$ cat config.mk
export PLATFORM = ihp-sg13g2
export DESIGN_NAME = irq_controller
export DESIGN_NICKNAME = d
export VERILOG_FILES = /design/src/rtl/irq_controller.sv
export SDC_FILE = /design/constraint.sdc
export NUM_CORES = 1
export LEC_CHECK = 0
export CAP_MARGIN = 5
export CORE_MARGIN = 25
export CORE_UTILIZATION = 60
export DETAILED_ROUTE_END_ITERATION = 6
export DONT_BUFFER_PORTS = 1
export GPL_TIMING_DRIVEN = 0
export PLACE_DENSITY = 0.82
export SLEW_MARGIN = 40
export SYNTH_ARGS = -nofsm -noshare
export SYNTH_HDL_FRONTEND = slang
export SYNTH_SLANG_ARGS = --single-unit
$ cat constraint.sdc
create_clock -name clk -period 0.88 [get_ports clk]
set_input_delay 0 -clock clk [delete_from_list [all_inputs] [get_ports clk]]
set_output_delay 0 -clock clk [all_outputs]
set_load 0.02 [all_outputs]
$ cat src/rtl/irq_controller.sv
// irq_controller: aggregates NUM_SRC interrupt lines into one prioritized
// request plus source ID. Each source is synchronized and captured either as
// a level or as a rising edge. An enable mask is applied, and edge captures are
// acknowledged by write-1-to-clear. Registers sit on the 32-bit CPU I/O bus
// with a registered read path.
//
// Register map (addrBus[3:2]):
//   0 PENDING  R / W1C (edge-mode bits only)
//   1 ENABLE   RW, byte-lane writes
//   2 EDGE     RW, 1 = rising-edge capture, 0 = level
//   3 STATUS   R, {irqOut, 26'h0, irqId}
module irq_controller #(
    parameter int NUM_SRC = 8,
    parameter bit SYNC    = 1'b1
) (
    input  logic               clk,
    input  logic               rstn,
    input  logic [NUM_SRC-1:0] irqIn,
    input  logic [31:0]        addrBus,
    input  logic [31:0]        dataInBus,
    input  logic [3:0]         weBus,
    input  logic               en,
    output logic [31:0]        dataOutBus,
    output logic               irqOut,
    output logic [4:0]         irqId
);

    localparam logic [1:0] ADDR_PENDING = 2'd0;
    localparam logic [1:0] ADDR_ENABLE  = 2'd1;
    localparam logic [1:0] ADDR_EDGE    = 2'd2;
    localparam logic [1:0] ADDR_STATUS  = 2'd3;

    logic [NUM_SRC-1:0] sync_in;
    logic [NUM_SRC-1:0] prev;
    logic [NUM_SRC-1:0] rise;
    logic [NUM_SRC-1:0] pending;
    logic [NUM_SRC-1:0] pending_nxt;
    logic [NUM_SRC-1:0] enable_r;
    logic [NUM_SRC-1:0] enable_nxt;
    logic [NUM_SRC-1:0] edge_r;
    logic [NUM_SRC-1:0] edge_nxt;
    logic [NUM_SRC-1:0] lane_we;
    logic [NUM_SRC-1:0] masked;
    logic [4:0]         id_nxt;
    logic [31:0]        rd_nxt;
    logic               sel_pend;
    logic               sel_en;
    logic               sel_edge;
    logic               unused_bits;

    // Only addrBus[3:2] is decoded; wide buses are partly unused for small NUM_SRC.
    assign unused_bits = ^{addrBus[31:4], addrBus[1:0], dataInBus, weBus};

    generate
        if (SYNC) begin : g_sync
            logic [NUM_SRC-1:0] s1;
            logic [NUM_SRC-1:0] s2;

            // Two-flop synchronizer for asynchronous device interrupt lines.
            always_ff @(posedge clk or negedge rstn) begin
                if (!rstn) begin
                    s1 <= '0;
                    s2 <= '0;
                end else begin
                    s1 <= irqIn;
                    s2 <= s1;
                end
            end

            assign sync_in = s2;
        end else begin : g_nosync
            assign sync_in = irqIn;
        end
    endgenerate

    assign rise     = sync_in & ~prev;
    assign masked   = pending & enable_r;
    assign sel_pend = en && (addrBus[3:2] == ADDR_PENDING);
    assign sel_en   = en && (addrBus[3:2] == ADDR_ENABLE);
    assign sel_edge = en && (addrBus[3:2] == ADDR_EDGE);

    // Map each source bit to the byte-lane write enable that covers it.
    always_comb begin
        lane_we = '0;
        for (int i = 0; i < NUM_SRC; i++) begin
            lane_we[i] = weBus[i / 8];
        end
    end

    // Next-state for pending/enable/edge; a rise beats a same-cycle W1C so no interrupt is lost.
    always_comb begin
        pending_nxt = pending;
        enable_nxt  = enable_r;
        edge_nxt    = edge_r;
        for (int i = 0; i < NUM_SRC; i++) begin
            if (!edge_r[i]) begin
                pending_nxt[i] = sync_in[i];
            end else if (rise[i]) begin
                pending_nxt[i] = 1'b1;
            end else if (sel_pend && lane_we[i] && dataInBus[i]) begin
                pending_nxt[i] = 1'b0;
            end
            if (sel_en && lane_we[i]) begin
                enable_nxt[i] = dataInBus[i];
            end
            if (sel_edge && lane_we[i]) begin
                edge_nxt[i] = dataInBus[i];
            end
        end
    end

    // Priority encoder: scanning downward leaves the lowest set index.
    always_comb begin
        id_nxt = '0;
        for (int i = NUM_SRC - 1; i >= 0; i--) begin
            if (masked[i]) begin
                id_nxt = 5'(i);
            end
        end
    end

    // Read mux from pre-edge state; unimplemented upper bits read 0.
    always_comb begin
        rd_nxt = '0;
        case (addrBus[3:2])
            ADDR_PENDING: rd_nxt[NUM_SRC-1:0] = pending;
            ADDR_ENABLE:  rd_nxt[NUM_SRC-1:0] = enable_r;
            ADDR_EDGE:    rd_nxt[NUM_SRC-1:0] = edge_r;
            ADDR_STATUS:  rd_nxt = {irqOut, 26'h0, irqId};
            default:      rd_nxt = '0;
        endcase
    end

    // Capture state; prev runs every cycle so a mode change never fakes an edge.
    always_ff @(posedge clk or negedge rstn) begin
        if (!rstn) begin
            prev       <= '0;
            pending    <= '0;
            enable_r   <= '0;
            edge_r     <= '0;
            dataOutBus <= '0;
            irqOut     <= 1'b0;
            irqId      <= '0;
        end else begin
            prev       <= sync_in;
            pending    <= pending_nxt;
            enable_r   <= enable_nxt;
            edge_r     <= edge_nxt;
            dataOutBus <= rd_nxt;
            irqOut     <= |masked;
            irqId      <= id_nxt;
        end
    end

endmodule

==> results of run 1 <==
## cell families (layout without fill, tap and decap cells)
| logic type | count (synthesis) | after routing |
|---|---|---|
| DFF | 61 | 61 |
| and+or+nand+nor | 59 | 59 |
| buffers and inverters | 41 | 84 |
| AOI/OAI and AO/OA | 27 | 27 |
| muxes | 19 | 19 |
| other | 1 | 25 |
## cell type report
| cell class | count | area share |
|---|---|---|
| Buffer | 31 | 0.0479 |
| Clock buffer | 17 | 0.0728 |
| Clock inverter | 3 | 0.00304 |
| Inverter | 10 | 0.0101 |
| Multi-Input combinational cell | 105 | 0.213 |
| Sequential cell | 61 | 0.555 |
| Tie cell | 25 | 0.0337 |
| Timing Repair Buffer | 23 | 0.0634 |
## metal layers
layer	vias up	GRT usage
Metal1	832	-
Metal3	17	0.100
Metal5	-	0
Metal2	681	0.144
Metal4	0	0
## placed cells by master, fill, tap and decap left out, types with 2 or more instances in the layout
master / n
tielo: 25
a21oi_1: 6
mux4_1: 3
dfrbpq_1: 61
mux2_1: 16
nand2b_1: 2
buf_2: 2
nand2_1: 34
buf_1: 30
nor3_1: 8
dlygate4sd3_1: 19
inv_1: 13
buf_8: 17
o21ai_1: 14
and2_1: 4
a22oi_1: 7
nor2b_1: 6
buf_4: 3
## power by group through the flow
stage                     Clock [µW]  Sequential, µW  Combinational [µW]
after CTS                       2150            4540                 532
after detailed placement           0            4570                 474
after global routing            2260            4580                 600
after floorplan                    0            4480                 412
final                           2110            4530                 548
after global placement             0            4560                 451
## cell usage after synthesis
cell type  instances  share of area
a21oi_1            6          0.012
a22oi_1            7          0.017
and2_1             4         0.0081
and3_1             1         0.0029
and4_1             1         0.0033
buf_1             27          0.044
buf_2              1         0.0020
buf_4              2         0.0065
buf_8              1         0.0053
dfrbpq_1          61           0.67
inv_1             10          0.012
mux2_1            16          0.065
mux4_1             3          0.026
nand2_1           34          0.055
nand2b_1           2         0.0041
nand3b_1           1         0.0029
nor2_1             1         0.0016
nor2_2             1         0.0024
nor2b_1            6          0.012
nor3_1             8          0.016
o21ai_1           14          0.029
tielo              1         0.0016
## metrics by stage
step / utilization / power (µW) / setup slack, ns / instances / TNS, ns
floorplan: - / 4890 / 0.149 / 232 / 0
global placement: 0.652 / 5010 / -0.0137 / 232 / -0.0992
detailed placement: 0.656 / 5050 / -0.210 / 236 / -2.68
CTS: 0.757 / 7220 / 0.0326 / 275 / 0
global route: 0.757 / 7440 / 0.0387 / 275 / 0
finish: 0.757 / 7190 / 0.0823 / 275 / 0
## how the worst min path moves through the flow
stage,start,slack (ns),cells past startpoint,end
global route,rstn,-0.23,0,g_sync.s1[2]
CTS,rstn,-0.21,0,g_sync.s1[0]
floorplan,irqIn[0],0.03,0,g_sync.s1[0]
finish,rstn,-0.22,0,g_sync.s1[2]
global placement,irqIn[3],0.03,0,g_sync.s1[3]
detailed placement,irqIn[2],0.03,0,g_sync.s1[2]
## state kept, by name (all words and copies together), names as in the netlist
register / flops
pending: 8
dataOutBus: 9
g_sync.s1: 8
edge_r: 8
enable_r: 8
prev: 8
irqId: 3
g_sync.s2: 8
irqOut: 1
## timing repair
item	CTS	global route
endpoints found under the setup margin	0	5
endpoints found under the hold margin	100	61
gates resized for setup	0	1
==> flow_metrics.py, run 1 <==
metrics = {
    "synthesis": {
        "synthXorXnorAreaFrac": 0,
        "synth_comb_area_leader": "simple AND/OR/NAND/NOR gates",
        "synth_compound_area_frac": 0.0578,
        "postSynthCellCount": 208,
        "synth.distinct_cells": 22,
        "synth-seq-cells": 61,
        "syn_area_per_cell_um2": 21.4,
        "synth-simple-area-share": 0.109,
        "synthMuxAreaShare": 0.0908,
        "yosysSeqAreaShare": 0.671,
        "synth_area_mm2": 0.00446,
        "synth-warning-count": 1,
    },
    "route": {
        "postRouteAntennaNets": 0,
        "routed_wl_um": 7520,
        "vias": 1530,
        "wl_per_cell_um": 27.4,
        "top_layer": "Metal4",
        "drc_errors": 0,
        "metal3_length_um": 3730,
        "dr_wl_metal4_um": 95,
        "drt-pass1-iter-count": 4,
        "drt-metal2-wl_um": 3700,
        "dr.first_iter.drc_count": 97,
        "vias_per_cell": 5.56,
    },
    "placed_design": {
        "dpl_cell_area_mm2": 0.00466,
        "routabilityCongestion": 0.519,
        "dp_hpwl_um": 5310,
        "io_buffers": 0,
    },
    "critical_path": {
        "crit_end": "dataOutBus[6]",
        "crit_family": "buffers and inverters",
        "worstPathArrival_ns": 0.99,
        "cp_slowest_cell": "dlygate4sd3_1",
        "startpoint": "addrBus[2]",
        "cp.buffers_inverters": 4,
        "crit_fanout": 8,
        "critPathKind": "in -> reg",
        "startpoint_type": "primary input",
        "end_kind": "flop",
        "cp.depth": 7,
        "worstReg2RegEnd": "irqId[1]",
        "cp_data_required_time_ns": 1.08,
        "r2r_start": "enable_r[6]",
        "ff2ff_path_depth": 3,
        "cp_cell_sequence": "buf_8, dlygate4sd3_1, buf_1, buf_2, nor2b_1, a21oi_1, o21ai_1",
        "slowest_delay_ns": 0.44,
        "reg2reg_slack_ns": 0.23,
    },
    "power_and_ir_drop": {
        "clockPowerShare": 0.294,
        "swShare": 0.177,
        "peakVddDrop_mv": 15.4,
        "comb_power_share": 0.076,
        "p_switching_uw": 1270,
        "p_int_uw": 5920,
        "seqPwrFrac": 0.630,
        "power_density_mw_per_mm2": 1340,
        "cellLeakagePower_uw": 0.154,
    },
    "worst_hold_path": {
        "min_path_type": "in -> async",
    },
    "sta": {
        "rsz0062_at_grt": "false",
        "post-route-period-util": 0.906,
        "drv_fanout": 1,
        "tightest_slew_ns": 0.308,
        "setup_viol": 0,
        "hold-worst-slack_ns": -0.223,
        "relSlewSlack": 0.877,
        "drv_slew": 0,
        "fmax_mhz": 1250,
        "period_needed_ns": 0.798,
        "hold_violations": 61,
        "finalClockSkew_ns": 0.00311,
    },
    "clock_network": {
        "cts_tree": "done",
        "cts_max_level": 4,
        "cts_buffers": 17,
        "cts_setup_buffers": 0,
        "clkTransAtPathRegs_ns": 0.03,
        "cts.sinks": 61,
        "clkLatencyLatePin_ns": 0.33,
        "cts_root_buffer": "buf_4",
        "hold_buffers": 19,
        "clockBufferDepth": 2,
    },
    "floorplanning": {
        "tap_cells": 0,
        "die_y_um": 136,
        "initial_utilization": 0.627,
        "boundaryPins": 117,
        "die-area_mm2": 0.0185,
        "rows": 22,
        "core_area_mm2": 0.00711,
        "fp.dieW_um": 136,
    },
    "finish": {
        "multi_input_area_mm2": 0.00115,
        "fill_cells": 264,
        "final_cell_area_mm2": 0.00538,
        "final_nets": 353,
        "area_growth_pct": 20.7,
        "register_area_mm2": 0.00299,
        "layout-drive-gt1-share": 0.0836,
        "antenna_cells": 0,
    },
    "global_route": {
        "grt_max_degree": 62,
        "grt_usage": 0.0598,
        "grt_pass1_wl_um": 11500,
        "gr-total-overflow": 0,
        "first_global_vias": 1595,
        "antenna_found_initial": 0,
    },
    "run_status": {
        "outcome": "finished with violations",
        "violations": "hold timing, fanout limit",
    },
    "run": {
        "maxCapViolCount": 0,
    },
}
No activity file was read; power rests on OpenSTA's default activity.
==> run 2, diff against run 1 <==
BUFFER_PORTS_ARGS = -buffer_cell sg13g2_buf_4   (was not set)
CORE_UTILIZATION = 48   (was 60)
DONT_BUFFER_PORTS = not set   (was 1)
==> run 2 against run 1 <==
Net effect: the run ends with fanout limit unresolved; highest routed layer unchanged; wire length is 8.8% higher; via count is 9.7% higher; sequential share of layout area is 5.0 points lower; combinational power is 64% higher.
==> flow_metrics.py, run 2 (same netlist as run 1, synthesis figures left out) <==
metrics = {
    "run_status": {
        "outcome": "finished with violations",
        "violations": "fanout limit",
    },
    "sta": {
        "drv_fanout": 1,
        "hold-worst-slack_ns": 0.0592,
        "hold_violations": 0,
        "worst_slack_ns": 0.0836,
        "rsz0062_at_grt": "false",
        "finalClockSkew_ns": 0.0102,
        "period_needed_ns": 0.796,
        "relSlewSlack": 0.877,
        "drv_slew": 0,
        "tightest_slew_ns": 0.308,
        "post-route-period-util": 0.905,
        "setup_viol": 0,
        "fmax_mhz": 1260,
    },
    "critical_path": {
        "cp_slowest_cell": "dlygate4sd3_1",
        "end_kind": "flop",
        "cp_cell_sequence": "buf_8, dlygate4sd3_1, buf_1, buf_2, a21oi_1, o21ai_1",
        "reg2reg_slack_ns": 0.22,
        "startpoint_type": "primary input",
        "r2r_start": "enable_r[4]",
        "ff2ff_path_depth": 3,
        "crit_fanout": 8,
        "slowest_delay_ns": 0.43,
        "critPathKind": "in -> reg",
        "cp_data_required_time_ns": 1.07,
        "worstPathArrival_ns": 0.99,
        "worstReg2RegEnd": "irqId[1]",
    },
    "placed_design": {
        "io_buffers": 32,
        "routabilityCongestion": 0.526,
        "dp_hpwl_um": 6140,
        "preCtsSetupSlack_ns": -0.241,
        "dpl_cell_area_mm2": 0.00520,
    },
    "route": {
        "metal3_length_um": 3610,
        "drc_errors": 0,
        "dr_wl_metal4_um": 219,
        "wl_per_cell_um": 25.8,
        "routed_wl_um": 8190,
        "vias": 1678,
        "drt-metal2-wl_um": 4360,
        "drt-pass1-iter-count": 4,
        "postRouteAntennaNets": 0,
        "vias_per_cell": 5.29,
        "dr.first_iter.drc_count": 101,
    },
    "clock_network": {
        "cts_root_buffer": "buf_4",
        "cts_setup_buffers": 0,
        "clkLatencyLatePin_ns": 0.33,
        "cts_max_level": 4,
        "cts.sinks": 61,
        "cts_tree": "done",
        "clkTransAtPathRegs_ns": 0.03,
        "clockBufferDepth": 2,
        "cts_buffers": 17,
    },
    "floorplanning": {
        "core_area_mm2": 0.00903,
        "fp.dieW_um": 146,
        "die-area_mm2": 0.0214,
        "initial_utilization": 0.494,
        "rows": 25,
        "boundaryPins": 117,
        "die_y_um": 146,
        "tap_cells": 0,
    },
    "global_route": {
        "grt_usage": 0.0559,
        "grt_max_degree": 17,
        "first_global_vias": 1835,
        "gr-total-overflow": 0,
        "antenna_found_initial": 0,
        "grt_pass1_wl_um": 12700,
    },
    "finish": {
        "largest-register": "dataOutBus",
        "antenna_cells": 0,
        "final_nets": 395,
        "multi_input_area_mm2": 0.00115,
        "layout_common_cells": "dfrbpq_1, buf_1, buf_4, nand2_1, tielo",
        "register_area_mm2": 0.00299,
        "final_common_cell": "dfrbpq_1",
        "area_growth_pct": 32.6,
        "layout-drive-gt1-share": 0.174,
        "fill_cells": 411,
        "largest_reg_flops": 9,
        "final_cell_area_mm2": 0.00591,
    },
    "worst_hold_path": {
        "min_path_cells": 5,
        "worstHoldEndpoint": "pending[3]",
        "hp-start": "weBus[0]",
        "min_path_type": "in -> reg",
    },
    "power_and_ir_drop": {
        "peakVddDrop_mv": 9.53,
        "power_density_mw_per_mm2": 1260,
        "cellLeakagePower_uw": 0.244,
    },
    "run": {
        "maxCapViolCount": 0,
    },
}
run 2: cell types whose count changed in the layout (fill, tap and decap cells not counted), sizes merged:
cell / change
buf: +43
dlygate4sd3: -1
run 2: worst max-delay path by stage:
stage                               end        from  slack, ns
after floorplan               edge_r[3]  addrBus[2]       0.15
after global placement        edge_r[4]  addrBus[2]     -0.001
after detailed placement      edge_r[1]  addrBus[2]      -0.24
after CTS                 dataOutBus[5]  addrBus[2]       0.01
after global routing      dataOutBus[5]  addrBus[2]       0.05
final                     dataOutBus[4]  addrBus[2]       0.08
run 2: routing by layer:
metal / GRT usage / vias to the layer above / share of wire
Metal3: 0.0862 / 40 / 0.44
Metal4: 0.00171 / 0 / 0.027
Metal5: 0 / - / 0
Metal1: - / 920 / -
Metal2: 0.142 / 718 / 0.53
run 2: layout make-up:
type                            instances  share of cell area
Sequential cell                        61               0.506
Clock buffer                           17              0.0663
Buffer                                 31              0.0436
Tie cell                               25              0.0307
Timing Repair Buffer                   65               0.147
Inverter                               10             0.00921
Clock inverter                          3             0.00276
Multi-Input combinational cell        105               0.194
run 2: repair_timing:
| action | in CTS | in global routing |
|---|---|---|
| hold buffers | 18 | 0 |
| setup endpoints to repair | 0 | 3 |
| hold endpoints to repair | 40 | 0 |
| resized for setup | 0 | 1 |
run 2: where the power goes:
group	switching, µW	total (µW)	internal, µW
Clock	729	2100	1380
Combinational	414	901	487
Sequential	207	4440	4230
Total	1350	7440	6090
run 2: stage by stage:
stage	TNS (ns)	utilization	power (µW)	instances
after floorplan	0	-	4890	232
after global placement	-0.00173	0.564	5250	264
after detailed placement	-3.00	0.576	5310	279
after CTS	0	0.654	7480	317
after global routing	0	0.654	7740	317
final	0	0.654	7440	317
run 2: worst max-delay path: cells and delay by family:
kind | cells | cell delay (ns)
buffers and inverters | 4 | 0.79
AO/OA/AOI/OAI | 2 | 0.20
==> run 3, diff against run 2 <==
PLACE_DENSITY = 0.81   (was 0.82)
SETUP_SLACK_MARGIN = 0.2   (was not set)
==> run 3 against run 2 <==
Net effect: the run still ends with fanout limit unresolved; register-to-register slack gained 0.04 ns; wire length is 2.6% lower; largest power group unchanged; die area stayed put; critical path type is now reg -> out.
==> flow_metrics.py, run 3 (same netlist as run 1, synthesis figures left out) <==
metrics = {
    "critical_path": {
        "critPathKind": "reg -> out",
        "cp.buffers_inverters": 1,
        "crit_fanout": 2,
        "startpoint_type": "flop",
        "cp_cell_sequence": "buf_4",
        "slowest_delay_ns": 0.20,
        "crit_family": "flip-flops",
        "worstPathArrival_ns": 0.63,
        "cp_data_required_time_ns": 0.88,
        "end_kind": "output port",
        "cp_slowest_cell": "dfrbpq_2",
    },
    "placed_design": {
        "io_buffers": 32,
        "dp_hpwl_um": 5980,
        "placedCellCount": 278,
        "routabilityCongestion": 0.523,
    },
    "clock_network": {
        "clkLatencyLatePin_ns": 0.33,
        "cts_buffers": 17,
        "cts.sinks": 61,
        "clockBufferDepth": 2,
        "clkTransAtPathRegs_ns": 0.03,
        "cts_tree": "done",
        "cts_max_level": 4,
        "cts_root_buffer": "buf_4",
    },
    "global_route": {
        "grtUsagemetal2": 0.131,
        "gr-total-overflow": 0,
        "grt_pass1_wl_um": 12500,
        "grt_usage": 0.0554,
        "grt_max_degree": 17,
        "first_global_vias": 1868,
        "antenna_found_initial": 0,
        "grt_busiest_layer": "Metal2",
        "metal4_usage": 0,
        "metal3_usage": 0.0947,
    },
    "finish": {
        "final_common_cell": "dfrbpq_1",
        "largest-register": "dataOutBus",
        "layout_common_cells": "dfrbpq_1, buf_1, buf_4, nand2_1, tielo",
        "fin_util": 0.663,
        "largest_reg_flops": 9,
        "antenna_cells": 0,
        "fin_cells": 319,
        "layout-drive-gt1-share": 0.191,
        "fill_cells": 406,
        "final_nets": 397,
        "area_growth_pct": 34.2,
    },
    "floorplanning": {
        "die_y_um": 146,
        "boundaryPins": 117,
        "initial_utilization": 0.494,
        "fp.dieW_um": 146,
        "rows": 25,
        "core_area_mm2": 0.00903,
        "die-area_mm2": 0.0214,
        "tap_cells": 0,
    },
    "route": {
        "drt-pass1-iter-count": 4,
        "wl_per_cell_um": 25.0,
        "postRouteAntennaNets": 0,
        "dr.first_iter.drc_count": 73,
        "drc_errors": 0,
        "vias": 1672,
        "routed_wl_um": 7980,
        "vias_per_cell": 5.24,
    },
    "sta": {
        "post-route-period-util": 0.713,
        "finalClockSkew_ns": 0.00175,
        "drv_fanout": 1,
        "setup_viol": 0,
        "fmax_mhz": 1590,
        "hold_violations": 0,
        "rsz0062_at_grt": "true",
        "drv_slew": 0,
        "timing.setup.tns_ns": 0,
        "relSlewSlack": 0.909,
        "period_needed_ns": 0.628,
        "tightest_slew_ns": 0.229,
    },
    "run": {
        "maxCapViolCount": 0,
    },
    "power_and_ir_drop": {
        "power_density_mw_per_mm2": 1240,
        "peakVddDrop_mv": 16.8,
        "cellLeakagePower_uw": 0.242,
    },
    "run_status": {
        "violations": "fanout limit",
        "outcome": "finished with violations",
    },
    "worst_hold_path": {
        "min_path_type": "in -> reg",
    },
}
## run 3: through the flow
stage                     power, µW  hold slack, ns  worst slack, ns  area (µm²)
final                          7440          0.0392            0.252        5980
after global routing           7740          0.0178            0.200        5980
after floorplan                4890          0.0322            0.154        4650
after global placement         5250          0.0918          0.00741        5120
after detailed placement       5300          0.0920           -0.199        5220
after CTS                      7480          0.0142            0.213        5970
## run 3: routing by layer
layer	wire length [µm]	up-vias
Metal5	0	-
Metal4	117	0
Metal3	3840	16
Metal2	4020	734
Metal1	-	922
## run 3: area by class of cell
class                      count  area (µm²)  share of cell area
buffer                        31         279              0.0467
clock buffer                  17         392              0.0655
clock inverter                 3        16.3             0.00273
inverter                      10        54.4             0.00910
multi-input combinational    105        1150               0.193
sequential                    61        2990               0.501
tie                           25         181              0.0303
timing repair buffer          67         911               0.152
## run 3: path summary, 6_finish.rpt
path                              start            end  slack, ns  depth (start not counted)
min in group asynchronous          rstn        prev[1]       0.17                          3
hold reg to reg            g_sync.s1[3]   g_sync.s2[3]       0.19                          0
setup / recovery               irqId[2]       irqId[2]       0.25                          1
setup reg to reg             pending[0]         irqOut       0.26                          3
hold / removal                 weBus[0]     pending[3]       0.04                          5
max in group asynchronous          rstn  dataOutBus[5]       0.39                          4
## run 3: report_power, final
group	total [µW]	internal (µW)	switching [µW]
registers	4430	4240	196
logic	901	497	404
clock network	2110	1380	735
## run 3: what timing repair did
| action | in CTS | in global routing |
|---|---|---|
| pin swaps | 1 | 1 |
| setup endpoints to repair | 11 | 5 |
| setup buffers | 2 | 0 |
| gates resized for setup | 1 | 4 |
| hold endpoints to repair | 39 | 0 |
| hold buffers | 19 | 0 |
